<file path="src/rtl/cva6_lsu_fifo.sv">
// Circular FIFO with per-slot valid bits; the entry array is exported so a
// neighbour can search every outstanding entry, not just the head.
module cva6_lsu_fifo #(
  parameter int unsigned WIDTH = 32,
  parameter int unsigned DEPTH = 2
) (
  input  logic                             clk,
  input  logic                             rst_n,
  input  logic                             push,
  input  logic [WIDTH-1:0]                 din,
  input  logic                             pop,
  output logic [WIDTH-1:0]                 dout,
  output logic [$clog2(DEPTH+1)-1:0]       cnt,
  output logic                             full,
  output logic                             empty,
  output logic [DEPTH-1:0][WIDTH-1:0]      entries,
  output logic [DEPTH-1:0]                 vld
);
  localparam int unsigned CNT_W = $clog2(DEPTH+1);
  localparam int unsigned PTR_W = (DEPTH > 1) ? $clog2(DEPTH) : 1;

  logic [DEPTH-1:0][WIDTH-1:0] mem;
  logic [PTR_W-1:0]            wr_ptr, rd_ptr;
  logic                        do_push, do_pop;

  function automatic logic [PTR_W-1:0] nxt(input logic [PTR_W-1:0] p);
    return (p == PTR_W'(DEPTH-1)) ? '0 : p + 1'b1;
  endfunction

  assign full    = (cnt == CNT_W'(DEPTH));
  assign empty   = (cnt == '0);
  assign do_pop  = pop && !empty;
  assign do_push = push && (!full || do_pop);
  assign dout    = empty ? '0 : mem[rd_ptr];
  assign entries = mem;

  always_ff @(posedge clk) begin
    if (!rst_n) begin
      wr_ptr <= '0;
      rd_ptr <= '0;
      cnt    <= '0;
      vld    <= '0;
    end else begin
      // pop clears before push sets, so a push into the slot just freed wins
      if (do_pop) begin
        vld[rd_ptr] <= 1'b0;
        rd_ptr      <= nxt(rd_ptr);
      end
      if (do_push) begin
        vld[wr_ptr] <= 1'b1;
        wr_ptr      <= nxt(wr_ptr);
      end
      case ({do_push, do_pop})
        2'b10:   cnt <= cnt + 1'b1;
        2'b01:   cnt <= cnt - 1'b1;
        default: cnt <= cnt;
      endcase
    end
  end

  always_ff @(posedge clk) begin
    if (do_push) mem[wr_ptr] <= din;
  end
endmodule

</file>
<file path="config.mk">
export PLATFORM = ihp-sg13g2
export DESIGN_NAME = cva6_lsu_fifo
export DESIGN_NICKNAME = d
export VERILOG_FILES = /design/src/rtl/cva6_lsu_fifo.sv
export SDC_FILE = /design/constraint.sdc
export NUM_CORES = 1
export LEC_CHECK = 0
export ABC_AREA = 1
export BUFFER_PORTS_ARGS = -buffer_cell sg13g2_buf_2
export CAP_MARGIN = 5
export CORE_ASPECT_RATIO = 1.1
export CORE_MARGIN = 20
export CORE_UTILIZATION = 54
export DETAILED_ROUTE_END_ITERATION = 16
export PLACE_DENSITY_LB_ADDON = 0.08
export SLEW_MARGIN = 20
export SYNTH_ARGS = -nofsm -noshare
export SYNTH_HDL_FRONTEND = slang
export SYNTH_SLANG_ARGS = --single-unit
</file>
<file path="constraint.sdc">
create_clock -name clk -period 2.2 [get_ports clk]
set_input_delay 0.22 -clock clk [delete_from_list [all_inputs] [get_ports clk]]
set_output_delay 0.22 -clock clk [all_outputs]
set_load 0.005 [all_outputs]
</file>
Word level (Yosys, flattened, before mapping)
Cells that the tools add are included.
Word-level totals
  logic and storage cells: 45
  bits of input ports: 36
  bits in registers: 70
Operators by class
  eq/ne operators: 3
  reduce and logical (&&, ||, !) cells: 9
  magnitude comparators: 4
  $add $sub $neg: 4
  muxes and demuxes: 16
  bitwise logic cells: 3
Operators by type and width (count)
  2-to-1 mux 32 bit: 4
  bitwise mux 64 bit: 1
  demux 32 bit (select 1 bit): 1
  2-to-1 mux 2 bit: 3
  == test 2 bit (second input constant): 2
  logical AND 1 bit: 4
  less-than comparator 1 x 2 -> 1 bit (second input constant): 2
  2-to-1 mux 1 bit: 4
  one-hot mux 2 bit (2 select lines): 1
  adder 1 bit (second input constant): 2
  adder 2 x 1 -> 2 bit (second input constant): 1
  bitwise AND 2 bit: 1
  demux 1 bit (select 1 bit): 2
  == test 2 x 1 -> 1 bit (second input constant): 1
  greater-or-equal comparator 1 bit (second input constant): 2
  logical NOT 1 bit: 2
  logical NOT 2 bit: 1
  inverter 2 bit: 1
  OR 2 bit: 1
  nonzero test 2 bit: 1
  subtractor 2 x 1 -> 2 bit (second input constant): 1
  logical OR 1 bit: 1

Logic depth before layout (Yosys ltp)
Gate-level depths: netlist of run 1.
  depth in word-level cells: 10
  gate-level depth with buffers: 8
  depth with buffers taken out: 7

Worst setup path after synthesis of run 1
No wires, ideal clock.
  path type: reg-to-output
  start point: register cnt[0]
  end point: output dout[19]
  required time: 1980 ps
  stages on the path, launching flop included: 6
  setup slack: 1296 ps
  arrival: 684 ps
  cell sequence: dfrbpq_1 -> nor2_2 -> inv_1 -> buf_1 -> o21ai_1 -> a21oi_1
On the way
  cells in the longest elaborated chain, start to end: 2
Ends and longest elaborated chain
  start, declared: RTL line 13  | output logic [$clog2(DEPTH+1)-1:0] cnt,
  start signal, assigned: RTL line 54  | 2'b10: cnt <= cnt + 1'b1;
  start signal, assigned: RTL line 55  | 2'b01: cnt <= cnt - 1'b1;
  start signal, assigned: RTL line 56  | default: cnt <= cnt;
  logical NOT 2 bit: RTL line 31  | assign empty = (cnt == '0);
  via empty: RTL line 15  | output logic empty,
  2-to-1 mux 32 bit: RTL line 34  | assign dout = empty ? '0 : mem[rd_ptr];
  end, declared: RTL line 12  | output logic [WIDTH-1:0] dout,
The timed path passes the listed nets, and every way through them passes these cells.

Worst setup path in the final report of run 1
  start point: register cnt[0]
  end point: output dout[17]
On the way
  cells in the longest elaborated chain, start to end: 2
Ends and longest elaborated chain (RTL line)
  logical NOT 2 bit: 31
  2-to-1 mux 32 bit: 34
Every way passes these cells.

==> results.txt, run 1 <==
commonest non-fill, non-tap cell in the layout: buf_2
Seq/Total Area, Yosys: 0.565
DRC Markers: 0
clock buffer depth: 2
Reg clk slew, reported paths: 0.03 ns
endpoints failing hold: 0
worst IR drop on VDD: 7.98 mV
most frequent cells in the layout: buf_2, o21ai_1, inv_1, nand2_1
Yosys top cell area share: 0.565
Slew @ Worst Pin: 0.193 ns
GRT Overall Usage: 0.0854
top cells by area, synth: dfrbpq_1, o21ai_1, nand2_1, inv_1, a21oi_1
Starting Density: 0.569
Vias/cell: 4.81
largest net degree at the start of global routing: 17
Layout Nets: 657
H-tree depth: 4
Metal2 wire length: 7.37 mm
chip width: 141 um
Rows: 28
Worst Path Max Fanout: 8
pins over their fanout limit: 1
Post-CTS Hold Fix Bufs: 0
Placed Cells: 602
ant diodes: 0
Critical Path Start Type: register
Setup crit end kind: output port
antenna violations before repair: 0
Tcrit/Tclk final: 0.737
Setup Fix Bufs, Post-CTS: 0
fraction of layout cells with a size suffix above 1: 0.258
first-pass GRT wire length: 19.6 mm
post-route minimum period: 1.62 ns
final wirelength: 13.1 mm
crit-path max cell delay: 0.26 ns
Worst-Skew Late Latency: 0.34 ns
first-iteration detailed-routing DRC count: 147
critical path class: register to output port
area leader, netlist: dfrbpq_1
post-DR wirelength/cell: 20.7 um
Yosys cell types: 21
Synth Warn #: 1
global placement routability congestion: 0.531
clock sink count: 70
Top FF cell, synth: dfrbpq_1
total power: 0.00358 W
routed wl Metal3: 5.54 mm
Top cell by count, worst path: buf_1
Max-slew headroom: 0.923
failing checks: max-fanout violations
root buf cell: buf_4
leak pwr: 209 nW
final setup vio count: 0
CTS tree: done
Cell Area, Synth: 6070 um^2
vias: 3023
Max Clock Skew: 0.00522 ns
Post-Syn Instances: 386
max-slew violations: 0
post-route ant nets: 0
Worst Path Arrival: 1.40 ns
slowest CP cell: dfrbpq_1
die area: 21300 um^2
WL Metal4: 136 um
# Max-Cap Violations: 0
status: complete, but fails checks
Post-Syn Area per Cell: 15.7 um^2
Final Non-Filler Cells: 629
WP buf/inv: 4
DR pass1 iterations: 4
inserted tap cell count: 0
crit-path cells: nor2_2 -> inv_1 -> buf_1 -> buf_1 -> o21ai_1 -> a21oi_1 -> buf_2
flops & latches, synth: 70
total negative slack: 0 ns
pwr/cell area: 439 nW/um^2
CTS buffer count: 17
IO Count: 138
RSZ-0062 raised after global routing: no
Remaining Overflow, GRT: 0
vias in the first global route: 3014
Post-DP HPWL: 10.8 mm
Post-CTS Resized: 0
area grow syn2layout: 34.3%
HP Class: primary input to register
Critical Path RT: 1.98 ns
Core Footprint: 10700 um^2
IO buf count: 137
utilization after layout: 0.764
die extent in y: 151 um
Crit path max-delay family: buffers and inverters
Peak Freq: 0.617 GHz
[worst register-to-register path, stage delays in order, from the launching register on]
cell      delay [ns]
dfrbpq_1        0.24
nor3_2          0.15
nor2b_2         0.07
nand2_2         0.08
buf_1           0.15
buf_1           0.16
buf_1           0.18
nand2_1         0.08
o21ai_1         0.05
[power breakdown]
group	internal, W	switching, W
Sequential	0.00200	0.000116
Combinational	0.000260	0.000290
Clock	0.000561	0.000349
[cells by family after synthesis]
group	synth area share
flops	0.565
other cells	0.00120
simple gates	0.107
xor+xnor	0.00239
compound gates	0.200
buf+inv	0.124
[through the flow]
step / hold slack [ns] / cell area (um^2) / worst slack (ns)
6_report: 0.0619 / 8150 / 0.579
5_1_grt: 0.0413 / 8150 / 0.403
4_1_cts: 0.0474 / 8150 / 0.546
3_5_place_dp: 0.291 / 7710 / 0.875
3_3_place_gp: 0.287 / 7710 / 0.938
2_1_floorplan: 0.284 / 6570 / 1.30
[layer usage]
layer	vias to the layer above	global-route usage	part of all wire
Metal1	1692	-	-
Metal2	1307	0.228	0.57
Metal3	24	0.128	0.42
Metal4	0	0	0.010
Metal5	-	0	0
[state kept, by name, indices dropped and copies added (netlist names)]
| signal | cells |
|---|---|
| entries | 64 |
| rd_ptr | 1 |
| wr_ptr | 1 |
| cnt | 2 |
| vld | 2 |
[area by class of cell]
cell class / count / area (um^2)
multi-input cells: 219 / 1880
inverters: 72 / 397
clock buffers: 17 / 392
repair buffers: 171 / 1490
tie cells: 70 / 508
fillers: 489 / 2520
clock inverters: 10 / 54.4
flip-flops and latches: 70 / 3430
[cells in the mapped netlist, types with 2 or more instances]
library cell / number
buf_1: 6
a21oi_1: 36
o21ai_1: 98
nand3_1: 2
nor2_1: 2
buf_8: 10
nor3_1: 2
buf_2: 7
nand2_1: 72
dfrbpq_1: 70
inv_1: 71
[final timing paths]
kind / end / slack [ns] / depth (start not counted) / from
min: cnt[0]$_SDFFE_PN0P_ / 0.06 / 3 / rst_n
max reg2reg: entries[50]$_DFFE_PP_ / 0.90 / 8 / cnt[0]$_SDFFE_PN0P_
max: dout[17] / 0.58 / 7 / cnt[0]$_SDFFE_PN0P_
min reg2reg: entries[9]$_DFFE_PP_ / 0.30 / 2 / entries[9]$_DFFE_PP_
(Power assumes the default switching activity.)
==> run 2, diff against run 1 <==
- ABC_AREA: 1 -> 0
- CORE_UTILIZATION: 54 -> 45
- clock period: 2.2 -> 1.3 ns (I/O delays scaled with it)
==> run 2 against run 1 <==
Effect of this change: critical endpoint is now dout[27]; utilization shrank 8.7 points; total power up 79%; critical path type unchanged; via count fell by 9.5%; sequential share of layout area decreased by 2.9 points; flip-flop and latch count is the same; worst hold slack improved by 0.014 ns; clock skew about the same; the flow still finishes with violations (max-fanout violations); first-iteration DRC count fell by 31%.
==> results.txt, run 2 <==
status: complete, but fails checks
failing checks: max-fanout violations
endpoints failing hold: 0
CTS buffer count: 17
H-tree depth: 4
final worst setup slack: 0.0856 ns
Placed Area: 7640 um^2
pwr/cell area: 731 nW/um^2
total power: 0.00640 W
Max-slew headroom: 0.920
Synth Warn #: 1
Yosys top cell area share: 0.565
area leader, netlist: dfrbpq_1
Critical Path Start Type: register
Cell Area, Synth: 6070 um^2
IO buf count: 137
dpl ws: 0.134 ns
inserted tap cell count: 0
CTS tree: done
Worst-Skew Late Latency: 0.33 ns
Core Footprint: 12900 um^2
most frequent cell after synthesis: dfrbpq_1
Rows: 31
post-DR wirelength/cell: 24.7 um
Clock power frac: 0.241
total negative slack: 0 ns
area grow syn2layout: 44.1%
Worst Path Arrival: 1.08 ns
RSZ-0062 raised after global routing: no
Power Internal: 0.00512 W
GRT Overall Usage: 0.0783
fraction of layout cells with a size suffix above 1: 0.325
critical path class: register to output port
top cells by area, synth: dfrbpq_1, mux2_1, nand2_1, a21oi_1, buf_16
Switching Fraction: 0.200
post-route minimum period: 1.21 ns
most frequent cells in the layout: buf_2, tiehi, dfrbpq_1, mux2_1, nand2_1
flops & latches, synth: 70
vias in the first global route: 2927
Remaining Overflow, GRT: 0
Reg power frac: 0.578
final setup vio count: 0
die extent in y: 162 um
vias: 2735
largest net degree at the start of global routing: 17
clock buffer depth: 2
chip width: 151 um
Tcrit/Tclk final: 0.934
Seq/Total Area, Yosys: 0.565
DR pass1 iterations: 4
first-pass GRT wire length: 20.5 mm
worst IR drop on VDD: 15.9 mV
Setup crit end kind: output port
clock sink count: 70
root buf cell: buf_4
top post-synthesis cells by count: dfrbpq_1, mux2_1, nand2_1, a21oi_1
Slew @ Worst Pin: 0.201 ns
Max Clock Skew: 0.00531 ns
commonest non-fill, non-tap cell in the layout: buf_2
post-route ant nets: 0
Top FF cell, synth: dfrbpq_1
leak pwr: 327 nW
Yosys cell types: 20
ant diodes: 0
first-iteration detailed-routing DRC count: 101
Starting Density: 0.470
Reg clk slew, reported paths: 0.03 ns
HP Class: primary input to register
final wirelength: 13.8 mm
global placement routability congestion: 0.554
# Max-Cap Violations: 0
Post-Syn Area per Cell: 21.5 um^2
Largest register FFs: 64
Peak Freq: 0.823 GHz
Worst Path Max Fanout: 8
sw power: 0.00128 W
Critical Path RT: 1.17 ns
combinational fraction of design power: 0.181
DRC Markers: 0
pins over their fanout limit: 1
Post-Syn Instances: 282
antenna violations before repair: 0
Post-DP HPWL: 10.9 mm
Finished Cell Area: 8750 um^2
IO Count: 138
die area: 24400 um^2
max-slew violations: 0
Layout Nets: 588
Vias/cell: 4.88
-- run 2: per-layer routing --
metal / vias to the layer above / track usage / wire [um]
Metal1: 1497 / - / -
Metal2: 1217 / 0.202 / 7780
Metal3: 21 / 0.120 / 5950
Metal4: 0 / 0 / 106
Metal5: - / 0 / 0
-- run 2: power by group through the flow --
stage / Sequential, W / Combinational, W / Clock (W)
after floorplan: 0.00366 / 0.000547 / 0
after global placement: 0.00372 / 0.00106 / 0
after detailed placement: 0.00373 / 0.00107 / 0
after CTS: 0.00371 / 0.00115 / 0.00157
after global routing: 0.00375 / 0.00128 / 0.00165
final: 0.00370 / 0.00116 / 0.00154
-- run 2: logic make-up (layout without fill, tap and decap cells) --
family,count (synthesis),in the layout,synth area share
AND/OR/NAND/NOR,77,77,0.0962
other,1,70,0.00119
multiplexers,65,65,0.194
buffers and inverters,23,232,0.0729
AO/OA/AOI/OAI,44,44,0.0663
flip-flops,70,70,0.565
XOR/XNOR,2,2,0.00478
-- run 2: critical path, stage by stage, from the launching register on --
cell      delay (ns)
dfrbpq_2        0.22
buf_4           0.14
buf_2           0.13
nand2_1         0.07
a21oi_1         0.09
buf_2           0.10
-- run 2: stage by stage --
| step | cells | utilization | hold WS [ns] |
|---|---|---|---|
| 2_1_floorplan | 351 | - | 0.217 |
| 5_1_grt | 560 | 0.677 | 0.0847 |
| 3_3_place_gp | 498 | 0.590 | 0.304 |
| 6_report | 560 | 0.677 | 0.0755 |
| 3_5_place_dp | 498 | 0.590 | 0.303 |
| 4_1_cts | 558 | 0.669 | 0.0616 |
-- run 2: layout make-up --
class	instances	area, um^2
clock buffers	17	392
clock inverters	10	54.4
fillers	636	4180
inverters	4	23.6
multi-input cells	188	2200
flip-flops and latches	70	3430
tie cells	70	508
repair buffers	201	2150
-- run 2: what timing repair did --
action	CTS	global route
setup endpoints to repair	30	30
setup buffers	0	2
endpoints found under the hold margin	56	0
hold buffers	33	0
pin swaps	0	1
gates resized for setup	14	14
cloned	0	0
-- run 2: final timing paths --
kind	start	end	slack (ns)	cells after the start
setup / recovery	rd_ptr$_SDFFE_PN0P_	dout[27]	0.09	5
hold / removal	pop	cnt[1]$_SDFFE_PN0P_	0.08	4
setup reg to reg	cnt[0]$_SDFFE_PN0P_	entries[29]$_DFFE_PP_	0.12	5
hold reg to reg	vld[0]$_SDFF_PN0_	vld[0]$_SDFF_PN0_	0.31	2
